**src/rtl/tx_filt_pkg.sv**
```systemverilog
// tx_filt_pkg: shared widths, symbol levels and root-raised-cosine taps for the 4-ASK transmit filter
package tx_filt_pkg;
  localparam int DW = 18;
  localparam int PW = 36;
  localparam int AW = 39;
  localparam int UPS = 4;
  localparam int N_TAPS = 21;
  localparam logic signed [DW-1:0] LVL_M3 = -18'sd98304;
  localparam logic signed [DW-1:0] LVL_M1 = -18'sd32768;
  localparam logic signed [DW-1:0] LVL_P1 = 18'sd32768;
  localparam logic signed [DW-1:0] LVL_P3 = 18'sd98304;
  localparam logic signed [DW-1:0] H [0:N_TAPS-1] = '{
    18'sd2817, 18'sd4060, 18'sd2289, -18'sd2373, -18'sd7348, -18'sd8574, -18'sd2772,
    18'sd10263, 18'sd26830, 18'sd40696, 18'sd46096, 18'sd40696, 18'sd26830, 18'sd10263,
    -18'sd2772, -18'sd8574, -18'sd7348, -18'sd2373, 18'sd2289, 18'sd4060, 18'sd2817
  };
  // tap indices past the end of the filter read as zero so short phases need no special case
  function automatic logic signed [DW-1:0] coef(input logic [4:0] n);
    return n < 5'(N_TAPS) ? H[n] : '0;
  endfunction
endpackage

```
**src/rtl/tx_pulse_shaper_sym_map.sv**
```systemverilog
// sym_map: maps a 2-bit 4-ASK symbol to its 1s17 amplitude; invalid symbols become zero
module sym_map
  import tx_filt_pkg::*;
(
  input  logic [1:0]           sym,
  input  logic                 valid,
  output logic signed [DW-1:0] level
);
  always_comb level = !valid ? '0 : sym == 2'b11 ? LVL_P3 : sym == 2'b10 ? LVL_P1 : sym == 2'b01 ? LVL_M1 : LVL_M3;
endmodule

```
**src/rtl/tx_pulse_shaper.sv**
```systemverilog
// tx_pulse_shaper: 4-ASK symbol mapper with x4 polyphase root-raised-cosine interpolation
module tx_pulse_shaper #(
  parameter int N_TAPS = 21,
  parameter int UPS = 4
) (
  input  logic                              clk,
  input  logic                              reset,
  input  logic [1:0]                        sym_in,
  input  logic                              sym_valid,
  output logic                              sym_strobe,
  output logic signed [tx_filt_pkg::DW-1:0] y,
  output logic [1:0]                        y_ph
);
  import tx_filt_pkg::*;
  localparam int NS = (N_TAPS + UPS - 1) / UPS;
  logic [1:0] ph, ph_d;
  logic last;
  logic signed [DW-1:0] lvl;
  logic signed [DW-1:0] s [NS];
  logic signed [DW-1:0] c [NS];
  logic signed [PW-1:0] prod [NS];
  logic signed [AW-1:0] acc;
  assign last = ph == 2'(UPS - 1);
  assign sym_strobe = last && !reset;
  sym_map u_map (.sym(sym_in), .valid(sym_valid), .level(lvl));
  always_comb begin
    acc = '0;
    for (int k = 0; k < NS; k++) begin
      c[k] = coef(5'(UPS * k) + 5'(ph));
      acc = acc + AW'(prod[k]);
    end
  end
  // exact sum, then keep bits [34:17]: floor toward -inf, range guaranteed by the taps
  always_ff @(posedge clk) begin
    if (reset) begin
      ph <= '0;
      ph_d <= '0;
      y <= '0;
      y_ph <= '0;
      for (int k = 0; k < NS; k++) begin
        s[k] <= '0;
        prod[k] <= '0;
      end
    end else begin
      ph <= last ? '0 : ph + 2'd1;
      ph_d <= ph;
      y <= DW'(acc >>> (DW - 1));
      y_ph <= ph_d;
      for (int k = 0; k < NS; k++) prod[k] <= s[k] * c[k];
      if (last) begin
        s[0] <= lvl;
        for (int k = 1; k < NS; k++) s[k] <= s[k-1];
      end
    end
  end
endmodule

```
**config.mk**
```make
export PLATFORM = ihp-sg13g2
export DESIGN_NAME = tx_pulse_shaper
export DESIGN_NICKNAME = d
export VERILOG_FILES = /design/src/rtl/tx_filt_pkg.sv /design/src/rtl/tx_pulse_shaper_sym_map.sv /design/src/rtl/tx_pulse_shaper.sv
export SDC_FILE = /design/constraint.sdc
export NUM_CORES = 1
export LEC_CHECK = 0
export ABC_AREA = 1
export BUFFER_PORTS_ARGS = -buffer_cell sg13g2_buf_2
export CORE_MARGIN = 20
export CORE_UTILIZATION = 45
export DETAILED_ROUTE_END_ITERATION = 6
export GPL_TIMING_DRIVEN = 1
export PLACE_DENSITY = 0.64
export SYNTH_ARGS = -nofsm -noshare
export SYNTH_HDL_FRONTEND = slang
export SYNTH_HIERARCHICAL = 1
export SYNTH_SLANG_ARGS = --single-unit
```
**constraint.sdc**
```tcl
create_clock -name clk -period 3.75 [get_ports clk]
set_input_delay 0.375 -clock clk [delete_from_list [all_inputs] [get_ports clk]]
set_output_delay 0.375 -clock clk [all_outputs]
set_load 0.01 [all_outputs]
```
* Word-level counts from Yosys, hierarchy flattened
Memories as Yosys holds them, arrays and structs flattened.
Cells that the tools add are included.
** Word-level totals
- Flip-flop bits (word level) :: 24
- Bits in latches :: 0
- RAM bits :: 324
- Bits in read-only memories :: 3456
- Input bits :: 5
- Output and inout port bits :: 21
- Logic and storage cells :: 106
- Memories :: 8
** Memory list
- (name not given) :: words 32, bits a word 18, rd ports 1, clocked after memory_dff 0, write ports 0, RTL line tx_filt_pkg.sv:19 : return n < 5'(N_TAPS) ? H[n] : '0;
- (name not given) :: words 32, bits a word 18, rd ports 1, clocked after memory_dff 0, write ports 0, RTL line tx_filt_pkg.sv:19
- (name not given) :: words 32, bits a word 18, rd ports 1, clocked after memory_dff 0, write ports 0, RTL line tx_filt_pkg.sv:19
- (name not given) :: words 32, bits a word 18, rd ports 1, clocked after memory_dff 0, write ports 0, RTL line tx_filt_pkg.sv:19
- (name not given) :: words 32, bits a word 18, rd ports 1, clocked after memory_dff 0, write ports 0, RTL line tx_filt_pkg.sv:19
- (name not given) :: words 32, bits a word 18, rd ports 1, clocked after memory_dff 0, write ports 0, RTL line tx_filt_pkg.sv:19
- +2 memories
** Operators by class
- Add/subtract/negate cells :: 11
- $mul :: 6
- Divide/modulo/power cells :: 0
- Magnitude comparators :: 12
- Equality and inequality tests :: 4
- Shifts and indexed selects :: 0
- Mux-type cells :: 40
- Bitwise gates (word level) :: 18
- Reduce and logical (&&, ||, !) cells :: 3
** Operators with widths (number)
- two-way mux 18 bit :: 27
- multiplier 18 x 18 -> 36 bit :: 6
- two-way mux 36 bit :: 6
- adder 35 bit :: 5
- >= comparator 6 bit, second input constant :: 6
- inverter 5 -> 6 bit :: 4
- < comparator 5 bit, second input constant :: 4
- two-way mux 17 bit :: 1
- bitwise OR 1 bit :: 12
- adder 4 x 2 -> 5 bit, first input constant :: 2
- adder 5 x 2 -> 5 bit, first input constant :: 2
- equality test 2 bit, second input constant :: 3
- two-way mux 1 bit :: 6
- inverter 2 -> 6 bit :: 1
- inverter 4 -> 6 bit :: 1
- < comparator 2 x 5 -> 1 bit, second input constant :: 1
- < comparator 4 x 5 -> 1 bit, second input constant :: 1
- adder 3 x 2 -> 4 bit, first input constant :: 1
- adder 2 x 1 -> 2 bit, second input constant :: 1
- equality test 2 x 1 -> 1 bit, second input constant :: 1
- OR reduction 2 bit :: 1
- logical AND 1 bit :: 1
- logical NOT 1 bit :: 1

* Depth between registers and ports, before layout
Gate-level depths: netlist of the first run.
- Word-level depth :: 8
- Gate-level depth with buffers :: 50
- Mapped depth without buffers :: 46

* Cells and area by module
Netlist of the first run, hierarchy kept.
** By module, submodules not included
- tx_pulse_shaper :: instances 1, cells an instance 11584, area an instance 128725.1 µm², seq. area each 15725.4 µm²
- sym_map :: instances 1, cells an instance 21, area an instance 159.7 µm², seq. area each 0.0 µm²

* Worst setup path after synthesis of the first run
Ideal clock, no wire load.
- Path kind :: flip-flop to flip-flop
- Start :: reg ph[1]
- End :: mem prod[0][28]
- Library setup time :: 0.118 ns
- Arrival time :: 3.516 ns
- Required time :: 3.632 ns
- Setup slack :: 0.115 ns
- Stages on the path, launching flop included :: 37
- Buffers on the path :: 12
- Period minus slack after synthesis :: 3.635 ns
- Cells stage by stage :: dfrbpq_1 buf_16 nand2_2 buf_8 buf_16 buf_16 buf_16 buf_16 buf_16 buf_16 buf_16 buf_16 buf_16 buf_16 nor2_1 a21oi_1 and2_1 a21oi_1 xor2_1 xor2_1 xor2_1 xor2_1 xor2_1 xor2_1 xor2_1 xor2_1 inv_1 o21ai_1 nor2_2 nor2_1 and2_1 nand2_1 nand2b_2 nand2_2 nand2_2 xnor2_1 nor2_2
** RTL lines
- start: declaration :: RTL line tx_pulse_shaper.sv:16 : logic [1:0] ph, ph_d;
- start signal: assignment :: RTL line tx_pulse_shaper.sv:45 : ph <= last ? '0 : ph + 2'd1;
- end: declaration :: RTL line tx_pulse_shaper.sv:21 : logic signed [PW-1:0] prod [NS];

==> results.rst, run 1 <==
.. list-table::
   :header-rows: 1

   * - Metric
     - Value
   * - Outcome
     - finished with violations
   * - Violations in the final reports
     - negative setup slack
   * - Transition time at the pin with the least slew margin
     - about 920 ps
   * - Average footprint of a synthesized cell
     - between 10 and 15 um2
   * - Sequential fraction of the synthesis area
     - 0.122
   * - Worst IR Drop VDD
     - roughly 0.01 V
   * - Minimum hold slack
     - around 250 ps
   * - Reg-to-reg critical path endpoint
     - prod[3][34]
   * - Num CTS Buffers
     - 50
   * - Post-route total power
     - between 10 and 15 mW
   * - Number of input and output port buffers inserted
     - 25
   * - Switch share
     - 0.315
   * - Top library cells by usage in the layout, fill and taps aside
     - sg13g2_buf_1, sg13g2_nand2_1, sg13g2_xnor2_1
   * - Startpoint of the lowest-slack hold path
     - sym_in[1]
   * - Pwr dens
     - between 80 and 90 nW/um2
   * - Static power due to leakage
     - 8110 nW
   * - Metal4 wire length
     - 38000 um
   * - Area overhead of the layout relative to synthesis
     - 28.5%
   * - Number of DRC markers after the initial detailed-route iteration
     - approximately 5700
   * - WL Metal2
     - roughly 180000 um
   * - Max Buffers Root-to-Sink
     - 3
   * - Antenna-violating nets left
     - 0
   * - Number of sinks driven by the clock tree
     - roughly 320
   * - Row Count
     - 140
   * - Startpoint types
     - register
   * - Detailed placement HPWL
     - about 300000 um
   * - Instance count along the most critical hold path
     - 4
   * - Total area of multi-input combinational cells
     - 99500 um2
   * - Aggregate global routing overflow
     - 0
   * - Number of failing setup endpoints in the final timing report
     - approximately 60
   * - Routed wire length on Metal3
     - ~140000 um
   * - Fin. Hold Viols
     - 0
   * - Setup repair after global routing missed its margin
     - yes
   * - Yosys reg bits
     - roughly 320
   * - Tapcells inserted
     - 0
   * - Period utilization
     - 1.08
   * - Worst r2r path cells
     - 37
   * - Final weighted congestion in routability-driven placement
     - ~0.56
   * - Die W
     - around 580 um
   * - Final-report max-slew violation count
     - 0
   * - TritonCTS clock tree
     - done
   * - Die height
     - roughly 580 um
   * - Pin count of the biggest net entering global routing
     - 9
   * - Synthesized instance count
     - approximately 12000
   * - Combined flip-flop and latch cell area
     - around 16000 um2
   * - Total number of yosys warnings
     - 5
   * - Reg clk slew, reported paths
     - around 30 ps
   * - Max-cap violations
     - 0
   * - Via count of the first global-routing pass
     - 81800
   * - Detailed Route WL
     - around 360000 um
   * - Max Clock Freq
     - between 200 and 250 MHz
   * - Commonest non-fill, non-tap cell in the layout
     - sg13g2_buf_1
   * - NetSw
     - ~4.5 mW
   * - Endpoint of the worst hold-timing path
     - s[0][17]
   * - Average wire per standard cell
     - approximately 22 um
   * - Distinct cell type count after synthesis
     - 40
   * - Iteration count of the initial detailed-routing pass
     - 5
   * - Setup clock skew after layout
     - approximately 16 ps
   * - Diode count
     - 0
   * - Crit Path Category
     - reg -> reg
   * - Proportion of layout cells with a drive suffix above 1
     - 0.0919
   * - Later-pin clock latency in the skew report
     - 320 ps
   * - Delay of the slowest critical-path stage
     - approximately 240 ps
   * - Area after detailed placement
     - 155000 um2
   * - Slew headroom
     - 0.634
   * - Seq pwr share
     - 0.361
   * - Worst hold-check path type
     - in -> reg
   * - Number of antenna violations at the first check in global routing
     - 2
   * - Effective utilization at floorplan
     - 0.455
   * - Maximum fanout count along the critical path
     - 8
   * - Residual DRC count
     - 0
   * - Tmin final
     - roughly 4000 ps
   * - Number of vias in the routed layout
     - between 80000 and 90000
   * - Arrival time of data at the critical path endpoint
     - around 4200 ps
   * - Combinational cell fraction of total power
     - 0.394
   * - Final setup TNS
     - -9730 ps
   * - H-tree Lvls
     - 3
   * - Layout filler cell count
     - around 17000
   * - Area leader, netlist
     - sg13g2_xnor2_1
   * - Post-Syn Area
     - approximately 130000 um2
   * - Clock root buffer
     - sg13g2_buf_16
   * - Setup slack on the worst flop-to-flop path
     - -280 ps
   * - Critical-path top delay cell
     - sg13g2_dfrbpq_2
   * - Area contributors post-synth
     - sg13g2_xnor2_1, sg13g2_xor2_1, sg13g2_dfrbpq_1
   * - Most instantiated flip-flop cell in the synthesis netlist
     - sg13g2_dfrbpq_1
   * - Die Footprint
     - approximately 330000 um2
   * - Placeable core region
     - 283000 um2
   * - Crit end category
     - register
   * - Min setup slack post-route
     - -284 ps
   * - Number of max-fanout violations in the final report
     - 0
   * - Fraction of post-synthesis cell area in the top cell type by area
     - 0.144
   * - Global-route wire length before repair
     - roughly 540000 um
   * - Nets
     - approximately 16000
   * - Via/cell ratio
     - roughly 5.4
   * - Final standard cell area without fillers
     - ~170000 um2
   * - Internal power of the cells
     - ~9.7 mW
   * - Crit path required time
     - roughly 4000 ps
   * - Total I/O pin count
     - 26
   * - Crit path top cell by count
     - sg13g2_xnor2_1
   * - R2r startpoint
     - ph[0]
   * - Overall Global Routing Usage
     - 0.135
   * - Relative contribution of the clock network to total power
     - 0.245
==> worst max-delay path, delay by kind of cell, from the launching register on <==
family                 cells  cell delay [ps]
flip-flops                 1              240
AND/OR/NAND/NOR           13             1100
buffers and inverters     13             1110
XOR/XNOR                   6              830
AO/OA/AOI/OAI              5              630
==> synthesized netlist by cell type, types with 104 or more instances <==
| cell type | count |
|---|---|
| sg13g2_o21ai_1 | 789 |
| sg13g2_xnor2_1 | 1280 |
| sg13g2_buf_1 | 203 |
| sg13g2_a22oi_1 | 173 |
| sg13g2_xor2_1 | 1255 |
| sg13g2_nor2b_1 | 382 |
| sg13g2_nor2_1 | 1133 |
| sg13g2_dfrbpq_1 | 321 |
| sg13g2_nand2b_1 | 261 |
| sg13g2_nand2_2 | 253 |
| sg13g2_nand3_1 | 232 |
| sg13g2_inv_1 | 1051 |
| sg13g2_and2_1 | 380 |
| sg13g2_nor2_2 | 186 |
| sg13g2_buf_2 | 143 |
| sg13g2_nand2_1 | 1769 |
| sg13g2_a21oi_1 | 862 |
| sg13g2_inv_2 | 104 |
| sg13g2_a21o_1 | 321 |
==> cells by family (layout without fill, tap and decap cells) <==
family                 count (synthesis)  count (layout)  synth area share
buffers and inverters               1711            6097             0.116
AND/OR/NAND/NOR                     4861            4861             0.310
XOR/XNOR                            2535            2535             0.285
other                                  2             336          0.000113
flip-flops                           321             321             0.122
AO/OA/AOI/OAI                       2175            2175             0.166
==> how the worst max path moves through the flow <==
stage	end	depth (start not counted)	slack [ps]	from
2_1_floorplan	prod[0][28]	36	120	ph[1]
3_3_place_gp	prod[0][27]	32	-410	ph[0]
3_5_place_dp	prod[3][34]	34	-570	ph[0]
4_1_cts	prod[4][25]	38	-100	ph[0]
5_1_grt	prod[1][26]	40	-560	ph[0]
6_report	prod[3][34]	37	-280	ph[0]
==> cell type report <==
class | count | share of cell area
sequential | 321 | 0.0950
tie | 336 | 0.0147
clock inverter | 4 | 0.000164
timing repair buffer | 4861 | 0.232
inverter | 1175 | 0.0412
multi-input combinational | 9571 | 0.601
clock buffer | 57 | 0.0156
==> per-stage QoR <==
stage	setup WS [ps]	cells	utilization
2_1_floorplan	115	11900	-
3_3_place_gp	-407	15600	0.549
3_5_place_dp	-565	15600	0.549
4_1_cts	-97.8	16100	0.575
5_1_grt	-559	16300	0.585
6_report	-284	16300	0.585
==> repair_timing <==
action | CTS | global route
hold buffers | 0 | 0
setup buffers | 484 | 233
pin swaps | 454 | 529
resized for setup | 282 | 272
setup endpoints to repair | 64 | 98
hold endpoints to repair | 0 | 0
==> power by group through the flow <==
stage | clock network, mW | logic (mW) | registers [mW]
after floorplan | 0 | 3.59 | 5.08
after global placement | 0 | 5.02 | 5.16
after detailed placement | 0 | 5.15 | 5.16
after CTS | 3.49 | 5.36 | 5.13
after global routing | 3.63 | 6.13 | 5.14
final | 3.47 | 5.58 | 5.12
==> registers in the layout, summed over array words and instances, names as in the netlist <==
name / cells
ph: 2
y: 18
s: 108
ph_d: 2
y_ph: 2
prod: 189
==> metal layers <==
layer,up-vias,global-route usage,part of all wire
Metal1,45600,-,-
Metal2,38500,0.334,0.50
Metal3,4261,0.197,0.39
Metal4,83,0.0219,0.11
Metal5,-,0.000479,0.0024
(Power assumes the default switching activity.)
==> run 2, diff against run 1 <==
- CORE_UTILIZATION: 45 -> 55
- PLACE_DENSITY: 0.64 -> 0.75
==> results.rst, run 2 (synthesis gave the netlist of run 1 again) <==
.. list-table::
   :header-rows: 1

   * - Metric
     - Value
   * - Reg clk slew, reported paths
     - ~30 ps
   * - Later-pin clock latency in the skew report
     - 310 ps
   * - Via count of the first global-routing pass
     - between 80000 and 90000
   * - Setup repair after global routing missed its margin
     - yes
   * - Biggest registers after layout
     - prod: 189 flops, s: 108 flops, y: 18 flops
   * - Area overhead of the layout relative to synthesis
     - 30.3%
   * - Crit path required time
     - roughly 3900 ps
   * - Placeable core region
     - 232000 um2
   * - Delay of the slowest critical-path stage
     - ~240 ps
   * - Commonest non-fill, non-tap cell in the layout
     - sg13g2_buf_1
   * - Cell Count Post-Placement
     - between 15000 and 20000
   * - Total I/O pin count
     - 26
   * - Pin count of the biggest net entering global routing
     - 9
   * - Pwr dens
     - approximately 86 nW/um2
   * - Proportion of layout cells with a drive suffix above 1
     - 0.101
   * - Area after detailed placement
     - between 150000 and 200000 um2
   * - Max Buffers Root-to-Sink
     - 3
   * - Maximum fanout count along the critical path
     - 7
   * - TritonCTS clock tree
     - done
   * - Effective utilization at floorplan
     - 0.555
   * - Nets
     - about 17000
   * - Startpoint types
     - register
   * - Number of antenna violations at the first check in global routing
     - 1
   * - Tmin final
     - 4190 ps
   * - Slew headroom
     - 0.768
   * - Tapcells inserted
     - 0
   * - Die Footprint
     - between 200000 and 300000 um2
   * - Arrival time of data at the critical path endpoint
     - around 4400 ps
   * - Number of vias in the routed layout
     - 94900
   * - Crit end category
     - register
   * - Max-cap violations
     - 0
   * - Overall Global Routing Usage
     - 0.162
   * - Worst IR Drop VDD
     - 0.00788 V
   * - Global-route wire length before repair
     - roughly 540000 um
   * - Number of sinks driven by the clock tree
     - about 320
   * - Via/cell ratio
     - 5.75
   * - Transition time at the pin with the least slew margin
     - a little under 600 ps
   * - Non-filler instance count after layout
     - roughly 17000
   * - Clock root buffer
     - sg13g2_buf_16
   * - Iteration count of the initial detailed-routing pass
     - 5
   * - Setup clock skew after layout
     - around 20 ps
   * - Die W
     - roughly 520 um
   * - H-tree Lvls
     - 3
   * - Aggregate global routing overflow
     - 0
   * - Metal4 wire length
     - 57200 um
   * - Average wire per standard cell
     - roughly 23 um
   * - Number of DRC markers after the initial detailed-route iteration
     - 8085
   * - Crit Path Category
     - reg -> reg
   * - Residual DRC count
     - 0
   * - Number of flip-flops in the largest register
     - 189
   * - Diode count
     - 0
   * - Largest register by flop count
     - prod
   * - Final weighted congestion in routability-driven placement
     - 0.552
   * - Final setup TNS
     - -16920 ps
   * - Top library cells by usage in the layout, fill and taps aside
     - sg13g2_buf_1, sg13g2_nand2_1, sg13g2_xnor2_1
   * - Die height
     - 524 um
   * - WL Metal2
     - 176000 um
   * - Routed wire length on Metal3
     - roughly 140000 um
   * - Detailed placement HPWL
     - 298000 um
   * - Fin. Hold Viols
     - 0
   * - Detailed Route WL
     - 374000 um
   * - Number of max-fanout violations in the final report
     - 0
   * - Min setup slack post-route
     - -444 ps
   * - Critical-path top delay cell
     - sg13g2_dfrbpq_2
   * - Number of failing setup endpoints in the final timing report
     - 70
   * - Violations in the final reports
     - negative setup slack
   * - Static power due to leakage
     - 5150 nW
   * - Worst hold-check path type
     - in -> reg
   * - Row Count
     - about 130
   * - Number of input and output port buffers inserted
     - 25
   * - Max Clock Freq
     - around 240 MHz
   * - Final-report max-slew violation count
     - 0
   * - Num CTS Buffers
     - 50
   * - Crit path top cell by count
     - sg13g2_nand2_2
   * - Final standard cell area without fillers
     - 168000 um2
   * - Outcome
     - finished with violations
   * - Post-route total power
     - between 10 and 15 mW
   * - Antenna-violating nets left
     - 0
   * - Period utilization
     - 1.12
## run 2: through the flow
step                hold slack [ps]   util  setup slack, ps
global route                    183  0.723             -721
CTS                             171  0.702             -167
finish                          259  0.723             -444
global placement                272  0.668             -376
detailed placement              271  0.668             -530
floorplan                       246      -              115
## run 2: critical path: cells and delay by family, from the launching register on
kind                   cells  cell delay [ps]
AO/OA/AOI/OAI              2              140
XOR/XNOR                   9             1490
AND/OR/NAND/NOR           20             1280
buffers and inverters     11              920
flip-flops                 1              240
## run 2: final cells by class
cell class                      count  area [um2]
Multi-Input combinational cell   9571      100000
Fill cell                       11000       64400
Timing Repair Buffer             5060       40100
Sequential cell                   321       15700
Inverter                         1175        6810
Clock buffer                       58        2630
Tie cell                          336        2440
Clock inverter                      1        7.26
## run 2: worst paths after layout
kind | start | end | slack, ps | cells after the start
max reg2reg | ph[0] | prod[1][30] | -440 | 42
min | sym_valid | s[0][15] | 260 | 3
min reg2reg | ph_d[0] | y_ph[0] | 280 | 1
max | ph[0] | prod[1][30] | -440 | 42
## run 2: per-layer routing
| layer | track usage | vias to the layer above | share of wire |
|---|---|---|---|
| Metal1 | - | 46000 | - |
| Metal2 | 0.412 | 41600 | 0.47 |
| Metal3 | 0.226 | 7141 | 0.37 |
| Metal4 | 0.0289 | 184 | 0.15 |
| Metal5 | 0.000996 | - | 0.0038 |
## run 2: repair_timing
| action | 4_1_cts | 5_1_grt |
|---|---|---|
| hold buffers | 0 | 0 |
| setup endpoints to repair | 70 | 103 |
| pin swaps | 388 | 704 |
| setup buffers | 584 | 455 |
| resized for setup | 273 | 543 |
## run 2: power by group
group	total [mW]	internal (mW)	switching, mW
logic	5.77	2.54	3.23
clock network	3.50	2.25	1.25
registers	5.10	4.97	0.124
total	14.4	9.76	4.60
